### src/rtl/cb_seg_ctrl_param.sv
// cb_seg_ctrl_param - parametrised code-block segmentation controller.
// Pops one transport-block descriptor, then streams C- blocks of K- bits
// followed by C+ blocks of K+ bits, one bit per accepted transfer. Each bit
// is sourced from filler, the data FIFO or the external CRC engine, whose
// init/enable/shift controls are driven from here.
// Optional build macro: CBS_STATS_EN enables the block/descriptor counters;
// without it stat_blk_cnt and stat_tb_cnt are tied to zero.
module cb_seg_ctrl_param #(
    parameter int CNT_W   = 16,
    parameter int NBLK_W  = 4,
    parameter int CRC_LEN = 24,
    parameter int DESC_W  = 3*CNT_W + 2*NBLK_W
) (
    input  logic              clk,
    input  logic              reset,
    input  logic              desc_empty,
    input  logic [DESC_W-1:0] desc_q,
    output logic              desc_rd,
    input  logic              data_empty,
    output logic              data_rd,
    input  logic              out_ready,
    output logic              out_valid,
    output logic [1:0]        out_sel,
    output logic              out_sop,
    output logic              out_eop,
    output logic              out_kplus,
    output logic              crc_init,
    output logic              crc_en,
    output logic              crc_shift,
    output logic              desc_err,
    output logic [15:0]       stat_blk_cnt,
    output logic [15:0]       stat_tb_cnt
);

    typedef enum logic [2:0] {
        S_IDLE,
        S_DESC_LD,
        S_BLK_INIT,
        S_FILL,
        S_DATA,
        S_CRC,
        S_BLK_END
    } state_t;

    localparam logic [CNT_W-1:0] L_VAL = CNT_W'(CRC_LEN);

    state_t r_state, r_state_next;

    // latched descriptor fields and per-block counters
    logic [NBLK_W-1:0] r_cplus_left, r_cminus_left;
    logic [CNT_W-1:0]  r_kplus, r_kminus, r_filler, r_l;
    logic [CNT_W-1:0]  r_fill_cnt, r_data_cnt, r_crc_cnt;
    logic              r_first, r_kplus_sel, r_sop_pend;

    // descriptor field decode, only meaningful while in DESC_LD
    logic [CNT_W-1:0]  w_filler, w_kminus, w_kplus, w_l, w_kfirst;
    logic [NBLK_W-1:0] w_cminus, w_cplus;
    logic [NBLK_W:0]   w_c;
    logic              w_bad;

    assign w_filler = desc_q[CNT_W-1:0];
    assign w_kminus = desc_q[2*CNT_W-1:CNT_W];
    assign w_kplus  = desc_q[3*CNT_W-1:2*CNT_W];
    assign w_cminus = desc_q[3*CNT_W+NBLK_W-1:3*CNT_W];
    assign w_cplus  = desc_q[3*CNT_W+2*NBLK_W-1:3*CNT_W+NBLK_W];
    assign w_c      = {1'b0, w_cplus} + {1'b0, w_cminus};
    assign w_l      = (w_c > (NBLK_W+1)'(1)) ? L_VAL : '0;
    assign w_kfirst = (w_cminus != '0) ? w_kminus : w_kplus;

    // a block must hold at least one data bit after filler and CRC
    assign w_bad = (w_c == '0)
                 || ((w_cplus  != '0) && (w_kplus  <= w_l))
                 || ((w_cminus != '0) && (w_kminus <= w_l))
                 || (({1'b0, w_filler} + {1'b0, w_l}) >= {1'b0, w_kfirst});

    // block sizing used in BLK_INIT: K- blocks go first
    logic              w_use_minus;
    logic [CNT_W-1:0]  w_k, w_fill_ld;
    logic              w_more_blk;
    logic              w_xfer;

    assign w_use_minus = (r_cminus_left != '0);
    assign w_k         = w_use_minus ? r_kminus : r_kplus;
    assign w_fill_ld   = r_first ? r_filler : '0;
    assign w_more_blk  = (r_cplus_left != '0) || (r_cminus_left != '0);
    assign out_kplus   = r_kplus_sel;

    // state register
    always_ff @(posedge clk or posedge reset) begin
        if (reset) r_state <= S_IDLE;
        else       r_state <= r_state_next;
    end

    // next-state and output decode; every transfer-dependent output is
    // gated by out_valid & out_ready so stalls hold everything
    always_comb begin
        r_state_next = r_state;
        desc_rd      = 1'b0;
        data_rd      = 1'b0;
        out_valid    = 1'b0;
        out_sel      = 2'd0;
        out_eop      = 1'b0;
        crc_init     = 1'b0;
        crc_en       = 1'b0;
        crc_shift    = 1'b0;
        desc_err     = 1'b0;
        w_xfer       = 1'b0;
        case (r_state)
            S_IDLE: begin
                if (!desc_empty && !reset) begin
                    desc_rd      = 1'b1;
                    r_state_next = S_DESC_LD;
                end
            end
            S_DESC_LD: begin
                if (w_bad) begin
                    desc_err     = 1'b1;
                    r_state_next = S_IDLE;
                end else begin
                    r_state_next = S_BLK_INIT;
                end
            end
            S_BLK_INIT: begin
                crc_init     = 1'b1;
                r_state_next = (w_fill_ld != '0) ? S_FILL : S_DATA;
            end
            S_FILL: begin
                out_valid = 1'b1;
                out_sel   = 2'd0;
                w_xfer    = out_ready;
                if (w_xfer && (r_fill_cnt == CNT_W'(1)))
                    r_state_next = S_DATA;
            end
            S_DATA: begin
                out_valid = !data_empty;
                out_sel   = 2'd1;
                w_xfer    = out_valid && out_ready;
                data_rd   = w_xfer;
                crc_en    = w_xfer;
                out_eop   = out_valid && (r_data_cnt == CNT_W'(1)) && (r_l == '0);
                if (w_xfer && (r_data_cnt == CNT_W'(1)))
                    r_state_next = (r_l != '0) ? S_CRC : S_BLK_END;
            end
            S_CRC: begin
                out_valid = 1'b1;
                out_sel   = 2'd2;
                w_xfer    = out_ready;
                crc_shift = w_xfer;
                out_eop   = (r_crc_cnt == CNT_W'(1));
                if (w_xfer && (r_crc_cnt == CNT_W'(1)))
                    r_state_next = S_BLK_END;
            end
            S_BLK_END: begin
                r_state_next = w_more_blk ? S_BLK_INIT : S_IDLE;
            end
            default: r_state_next = S_IDLE;
        endcase
    end

    assign out_sop = out_valid && r_sop_pend;

    // descriptor latch, block setup and bit counters
    always_ff @(posedge clk or posedge reset) begin
        if (reset) begin
            r_cplus_left  <= '0;
            r_cminus_left <= '0;
            r_kplus       <= '0;
            r_kminus      <= '0;
            r_filler      <= '0;
            r_l           <= '0;
            r_fill_cnt    <= '0;
            r_data_cnt    <= '0;
            r_crc_cnt     <= '0;
            r_first       <= 1'b0;
            r_kplus_sel   <= 1'b0;
            r_sop_pend    <= 1'b0;
        end else begin
            if (w_xfer)
                r_sop_pend <= 1'b0;
            case (r_state)
                S_DESC_LD: begin
                    if (!w_bad) begin
                        r_cplus_left  <= w_cplus;
                        r_cminus_left <= w_cminus;
                        r_kplus       <= w_kplus;
                        r_kminus      <= w_kminus;
                        r_filler      <= w_filler;
                        r_l           <= w_l;
                        r_first       <= 1'b1;
                    end
                end
                S_BLK_INIT: begin
                    r_fill_cnt  <= w_fill_ld;
                    r_data_cnt  <= w_k - r_l - w_fill_ld;
                    r_crc_cnt   <= r_l;
                    r_first     <= 1'b0;
                    r_kplus_sel <= !w_use_minus;
                    r_sop_pend  <= 1'b1;
                    if (w_use_minus) r_cminus_left <= r_cminus_left - NBLK_W'(1);
                    else             r_cplus_left  <= r_cplus_left  - NBLK_W'(1);
                end
                S_FILL: if (w_xfer) r_fill_cnt <= r_fill_cnt - CNT_W'(1);
                S_DATA: if (w_xfer) r_data_cnt <= r_data_cnt - CNT_W'(1);
                S_CRC:  if (w_xfer) r_crc_cnt  <= r_crc_cnt  - CNT_W'(1);
                default: ;
            endcase
        end
    end

`ifdef CBS_STATS_EN
    logic [15:0] r_stat_blk, r_stat_tb;

    // saturating counts of finished blocks and finished descriptors
    always_ff @(posedge clk or posedge reset) begin
        if (reset) begin
            r_stat_blk <= '0;
            r_stat_tb  <= '0;
        end else if (r_state == S_BLK_END) begin
            if (r_stat_blk != 16'hFFFF)
                r_stat_blk <= r_stat_blk + 16'd1;
            if (!w_more_blk && (r_stat_tb != 16'hFFFF))
                r_stat_tb <= r_stat_tb + 16'd1;
        end
    end

    assign stat_blk_cnt = r_stat_blk;
    assign stat_tb_cnt  = r_stat_tb;
`else
    assign stat_blk_cnt = 16'd0;
    assign stat_tb_cnt  = 16'd0;
`endif

endmodule

### config.mk
export PLATFORM = asap7
export DESIGN_NAME = cb_seg_ctrl_param
export DESIGN_NICKNAME = d
export VERILOG_FILES = /design/src/rtl/cb_seg_ctrl_param.sv
export SDC_FILE = /design/constraint.sdc
export NUM_CORES = 1
export LEC_CHECK = 0
export BUFFER_PORTS_ARGS = -buffer_cell BUFx3_ASAP7_75t_R
export CAP_MARGIN = 20
export CORE_MARGIN = 1
export CORE_UTILIZATION = 55
export CORNER = WC
export CTS_CLUSTER_DIAMETER = 10
export DETAILED_ROUTE_END_ITERATION = 10
export PLACE_DENSITY = 0.77
export SLEW_MARGIN = 20
export SYNTH_ARGS = -nofsm -noshare
export SYNTH_HDL_FRONTEND = slang
export SYNTH_SLANG_ARGS = --single-unit
### constraint.sdc
# times in ps, capacitances in fF
create_clock -name clk -period 2020 [get_ports clk]
set_clock_uncertainty 5 [all_clocks]
set_input_delay 101 -clock clk [delete_from_list [all_inputs] [get_ports clk]]
set_output_delay 101 -clock clk [all_outputs]
set_load 1 [all_outputs]
==> impl_metrics.env, run 1 <==
export IMPL_top_level_ports=105
export IMPL_rows=58
export IMPL_drive_above_1_share_pct=31.4
export IMPL_finalPower_uw=399
export IMPL_start_util_pct=55.6
export IMPL_clkTransAtPathRegs_ps=51
export IMPL_avgSynthCellArea_um2=0.125
export IMPL_synthCells=1096
export IMPL_synth_cell_area_um2=137
export IMPL_fin_cells=1352
export IMPL_yosysUniqueCellTypes=44
export IMPL_dieArea_um2=317
export IMPL_coreArea_um2=247
export IMPL_place_congestion=0.577
export IMPL_cts_max_level=3
export IMPL_drc=0
export IMPL_yosys_most_used_dff="DFFASRHQNx1"
export IMPL_dieHeight_um=17.8
export IMPL_period_needed_ps=1095
export IMPL_final_util_pct=60.3
export IMPL_leakage_uw=1.45
export IMPL_dr_first_iter_drc_count=297
export IMPL_critPathCaptureType="register"
export IMPL_vias_per_cell=7.84
export IMPL_clock_sinks=111
export IMPL_cts_buffers_inserted=9
export IMPL_nNetsFinal=1295
export IMPL_clk_latency_ps=102
export IMPL_clock_root_buffer="BUFx4"
export IMPL_cp_start_kind="register"
export IMPL_wire_per_inst_um=2.18
export IMPL_area_delta_synth_final_pct=8.50
export IMPL_drtPass1Iterations=4
export IMPL_power_density_mw_per_mm2=2680
export IMPL_critPathMaxFanout=24
export IMPL_rsz0062_at_grt="false"
export IMPL_critPathKind="register to register"
export IMPL_hold_depth=3
export IMPL_grt_max_degree=64
export IMPL_clock_path_buffers=2
export IMPL_hold_buffers=0
export IMPL_timing_fmax_mhz=913
export IMPL_place_inst=1333
export IMPL_synthArstFlopShare_pct=100
export IMPL_grt_overflow_total=0
export IMPL_dieWidth_um=17.8
export IMPL_min_path_type="input pin to register"
export IMPL_cp_data_required_time_ps=2088
export IMPL_hold_slack_ps=20.9
export IMPL_ir_drop_mv=1.13
export IMPL_cts_resized=0
export IMPL_final_cell_mix="DFFASRHQNx1 (111), TIEHIx1 (111), INVx1 (108)"
export IMPL_synth_area_leaders="DFFASRHQNx1 (31%), OA21x2 (6.9%), OR4x1 (5.6%), AO21x1 (5.2%), BUFx2 (5.0%)"
export IMPL_slew_violations=0
export IMPL_yosys_area_top_type_share_pct=30.7
export IMPL_finalSetupViolations=0
export IMPL_port_buffers=72
export IMPL_vias=10600
export IMPL_fin_setup_tns_ps=0
export IMPL_synth_warnings=1
export IMPL_seq_area_frac_synth_pct=30.7
export IMPL_tightest_slew_ps=246
export IMPL_grt_pass1_vias=9218
export IMPL_fillers=1375
export IMPL_grt_use_m2_pct=26.9
export IMPL_hold_viol=0
export IMPL_grt_use_m3_pct=22.5
export IMPL_ys_ff_latch=111
export IMPL_use_m4_pct=2.50
export IMPL_status="completed"
export IMPL_antenna_cells=0
export IMPL_grt_first_pass_wirelength_um=4640
export IMPL_cts_tree="done"
export IMPL_post_cts_setup_buffers=0
export IMPL_wl_um=2950
export IMPL_slew_limit_headroom_pct=23.1
export IMPL_reg2reg_depth=14
export IMPL_synth_area_leader_cell="DFFASRHQNx1"
export IMPL_antenna_left=0
export IMPL_cp_arrival_ps=1163
export IMPL_busiest_layer="M2"
export IMPL_hpwlAfterDp_um=2280
export IMPL_grt_use_total_pct=11.0
export IMPL_cap_viol_max_count=0
export IMPL_fin_crit_sh_pct=54.2
[logic make-up after synthesis]
family / count (synthesis) / share of synthesized area, %
buffers and inverters: 218 / 9.50
and+or+nand+nor: 392 / 27.1
other: 2 / 0.0638
DFF: 111 / 30.7
adders and majority gates: 9 / 0.967
xor gates and xnor gates: 50 / 5.85
AOI/OAI and AO/OA: 314 / 25.9
[registers in the layout, indices dropped and copies added (netlist names)]
signal / count
out_kplus: 1
r_crc_cnt: 16
r_fill_cnt: 16
r_kminus: 16
r_cplus_left: 4
r_first: 1
r_l: 1
r_data_cnt: 16
r_sop_pend: 1
r_state: 3
r_cminus_left: 4
r_kplus: 16
r_filler: 16
[cell usage after synthesis (all sizes together), types with 4 or more instances]
| cell type | instances |
|---|---|
| AND3 | 44 |
| AND2 | 59 |
| AO32 | 11 |
| AOI211 | 6 |
| AND5 | 11 |
| OA211 | 20 |
| BUF | 109 |
| AOI21 | 31 |
| AO221 | 8 |
| AOI22 | 5 |
| AO22 | 7 |
| OR3 | 33 |
| OA21 | 93 |
| OR5 | 7 |
| XOR2 | 10 |
| OAI21 | 21 |
| NAND3 | 8 |
| OR4 | 75 |
| OA31 | 8 |
| AO33 | 4 |
| INV | 109 |
| XNOR2 | 40 |
| AO21 | 82 |
| MAJ | 7 |
| NAND2 | 52 |
| OAI22 | 10 |
| NOR2 | 37 |
| OR2 | 32 |
| AND4 | 32 |
| DFFASRHQN | 111 |
[per-stage QoR]
stage | setup slack (ps) | cell area (um2)
2_1_floorplan | 1026 | 143
4_1_cts | 936 | 148
3_3_place_gp | 971 | 146
3_5_place_dp | 950 | 146
6_report | 925 | 149
5_1_grt | 890 | 149
[metal layers]
layer	vias to the layer above	wire, um
M3	677	1500
M1	3990	-
M5	0	53
M2	5875	1080
M6	0	0
M4	63	315
M7	-	0
[power breakdown]
part / internal (uW) / switching (uW) / total, uW
Combinational: 141 / 121 / 263
Sequential: 85.5 / 25.0 / 111
Clock: 8.05 / 17.4 / 25.5
Total: 235 / 163 / 399
[layout make-up]
type	instances	area, um2	share of cell area [%]
clock buffer	10	0.991	0.666
clock inverter	5	0.729	0.490
inverter	109	4.81	3.23
multi-input combinational	765	82.0	55.1
sequential	111	42.1	28.3
tap	116	3.38	2.27
tie	143	6.25	4.20
timing repair buffer	93	8.62	5.79
[worst max-delay path: stages, from the launching register on]
cell	delay, ps
DFFASRHQNx1	124
AND4x1	134
BUFx2	118
OA21x2	62
FAx1	189
INVx1	44
NAND2x1	20
AO21x1	36
AO32x1	46
OA211x2	61
OA222x2	59
OA31x2	44
MAJx2	47
XNOR2x2	44
AO21x1	27
[worst paths after layout]
path,from,end,slack [ps]
max,r_cminus_left[0],r_data_cnt[12],925
min,desc_q[55],r_cplus_left[3],21
max reg2reg,r_cminus_left[0],r_data_cnt[12],925
min reg2reg,r_fill_cnt[12],r_fill_cnt[12],78
max in group asynchronous,reset,r_data_cnt[11],1760
min in group asynchronous,reset,r_state[0],23
(Power assumes the default switching activity.)
==> run 2, diff against run 1 <==
--- a/config.mk
+++ b/config.mk
@@ -12,7 +12,7 @@
 export CORNER = WC
 export CTS_CLUSTER_DIAMETER = 10
 export DETAILED_ROUTE_END_ITERATION = 10
-export PLACE_DENSITY = 0.77
+export PLACE_DENSITY = 0.8
 export SLEW_MARGIN = 20
 export SYNTH_ARGS = -nofsm -noshare
 export SYNTH_HDL_FRONTEND = slang
==> constraint.sdc (replaced) <==
# times in ps, capacitances in fF
create_clock -name clk -period 922 [get_ports clk]
set_clock_uncertainty 5 [all_clocks]
set_input_delay 46.1 -clock clk [delete_from_list [all_inputs] [get_ports clk]]
set_output_delay 46.1 -clock clk [all_outputs]
set_load 1 [all_outputs]
==> run 2 against run 1 <==
  * Hold slack got worse by 16 ps
  * Wire length is 0.61% lower
  * Sequential cell count did not move
  * Non-clock buffer count grew 9
  * Via count grew 0.44%
  * Cell count up 0.74%
  * Sequential power increased by 120%
  * Cell area rose by 0.20%
  * Critical endpoint unchanged
  * Highest routed layer is now M7
==> impl_metrics.env, run 2 (same netlist as run 1, synthesis figures left out) <==
export IMPL_status="completed"
export IMPL_timing_rr_start="r_cminus_left[2]"
export IMPL_timing_fmax_mhz=1120
export IMPL_leakage_uw=1.45
export IMPL_grt_overflow_total=0
export IMPL_cp_arrival_ps=961
export IMPL_critPathKind="register to register"
export IMPL_top_level_ports=105
export IMPL_wire_per_inst_um=2.15
export IMPL_area_delta_synth_final_pct=8.71
export IMPL_antenna_cells=0
export IMPL_ir_drop_mv=2.39
export IMPL_clock_root_buffer="BUFx4"
export IMPL_critPathCaptureType="register"
export IMPL_finalPower_uw=878
export IMPL_grt_first_pass_wirelength_um=4640
export IMPL_drive_above_1_share_pct=32.0
export IMPL_r2r_end="r_data_cnt[12]"
export IMPL_final_cell_mix="DFFASRHQNx1 (111), TIEHIx1 (111), INVx1 (108)"
export IMPL_grt_pass1_vias=9335
export IMPL_clkTransAtPathRegs_ps=51
export IMPL_reg2reg_depth=14
export IMPL_dieHeight_um=17.8
export IMPL_period_needed_ps=894
export IMPL_fillers=1320
export IMPL_hold_viol=0
export IMPL_cts_tree="done"
export IMPL_tightest_slew_ps=237
export IMPL_start_util_pct=55.6
export IMPL_place_congestion=0.585
export IMPL_wl_m2_um=1060
export IMPL_slew_limit_headroom_pct=26.0
export IMPL_clock_path_buffers=2
export IMPL_vias_per_cell=7.82
export IMPL_cp_start_kind="register"
export IMPL_critPathSlowestCell="FAx1"
export IMPL_drc=0
export IMPL_port_buffers=72
export IMPL_coreArea_um2=247
export IMPL_wl_m4_um=343
export IMPL_slew_violations=0
export IMPL_clock_sinks=111
export IMPL_hold_slack_ps=5.24
export IMPL_crit_chain="AND4x1, NAND2x1, OA21x2, FAx1, INVx1, NAND2x1, AO21x1, AO32x1, OA211x2, OA222x2, OA31x2, MAJx2, XNOR2x2, AO21x1"
export IMPL_hpwlAfterDp_um=2280
export IMPL_finalSetupViolations=0
export IMPL_grt_use_total_pct=10.9
export IMPL_r2r_slack_ps=28
export IMPL_cts_buffers_inserted=9
export IMPL_place_inst=1336
export IMPL_clk_latency_ps=102
export IMPL_dr_first_iter_drc_count=302
export IMPL_antenna_left=0
export IMPL_grt_max_degree=61
export IMPL_cts_resized=0
export IMPL_vias=10700
export IMPL_fin_crit_sh_pct=96.9
export IMPL_wl_m3_um=1450
export IMPL_power_density_mw_per_mm2=5890
export IMPL_nNetsFinal=1304
export IMPL_rows=58
export IMPL_dieArea_um2=317
export IMPL_min_path_type="input pin to asynchronous set/reset pin"
export IMPL_max_stage_delay_ps=179
export IMPL_cap_viol_max_count=0
export IMPL_wl_um=2930
export IMPL_dieWidth_um=17.8
export IMPL_fin_cells=1362
export IMPL_critPathMaxFanout=6
export IMPL_cp_data_required_time_ps=990
export IMPL_cts_max_level=3
export IMPL_drtPass1Iterations=4
## run 2: cell types whose count changed in the layout (fill, tap and decap cells not counted), sizes merged
cell / change
BUF: +12
CKINVDC: -1
INV: -1
## run 2: how the worst max path moves through the flow
stage,startpoint,endpoint,slack (ps),cells past startpoint
after floorplan,r_cminus_left[0],r_data_cnt[12],-4,17
after global placement,r_cminus_left[2],r_data_cnt[11],39,14
after detailed placement,r_cminus_left[2],r_data_cnt[12],14,14
after CTS,r_cminus_left[2],r_data_cnt[12],9,14
after global routing,r_cminus_left[2],r_data_cnt[12],-1,14
final,r_cminus_left[2],r_data_cnt[12],28,14
## run 2: timing repair
item	in CTS	in global routing
hold endpoints to repair	62	0
setup endpoints to repair	0	5
setup buffers	0	1
hold buffers	9	0
## run 2: routing by layer
layer  part of all wire [%]  GRT usage [%]  vias to the layer above
M6                        0              0                        2
M3                       50           21.9                      735
M2                       36           26.8                     5828
M4                       12           2.26                       71
M7                    0.034              0                        -
M1                        -              -                     4010
M5                      2.3           2.30                        6
## run 2: cell type report
| cell class | instances | area (um2) | area share (%) |
|---|---|---|---|
| flip-flops and latches | 111 | 42.1 | 28.2 |
| clock inverters | 3 | 0.277 | 0.186 |
| inverters | 109 | 4.81 | 3.23 |
| tie cells | 143 | 6.25 | 4.19 |
| well taps | 116 | 3.38 | 2.27 |
| multi-input cells | 765 | 82.1 | 55.0 |
| repair buffers | 102 | 8.72 | 5.84 |
| clock buffers | 13 | 1.57 | 1.06 |
## run 2: critical path, delay by kind of cell, from the launching register on
kind                       cells  cell delay (ps)
buffers and inverters          1               41
and+or+nand+nor                3              131
DFF                            1              113
xor gates and xnor gates       1               43
adders and majority gates      2              223
AOI/OAI and AO/OA              7              311
## run 2: stage by stage
step / setup TNS (ps) / util (%) / cell area, um2 / setup WS [ps]
6_report: 0 / 60.4 / 149 / 28.2
5_1_grt: -2.76 / 60.4 / 149 / -1.43
4_1_cts: 0 / 60.4 / 149 / 8.87
3_5_place_dp: 0 / 59.4 / 147 / 14.2
3_3_place_gp: 0 / 59.3 / 146 / 38.8
2_1_floorplan: -3.99 / - / 144 / -3.99
## run 2: power breakdown
group	internal (uW)	switching [uW]	total (uW)	leakage, uW
Sequential	187	53.6	241	0.270
Clock	26.1	36.1	62.2	0.0322
Combinational	308	265	575	1.15
Total	522	355	878	1.45
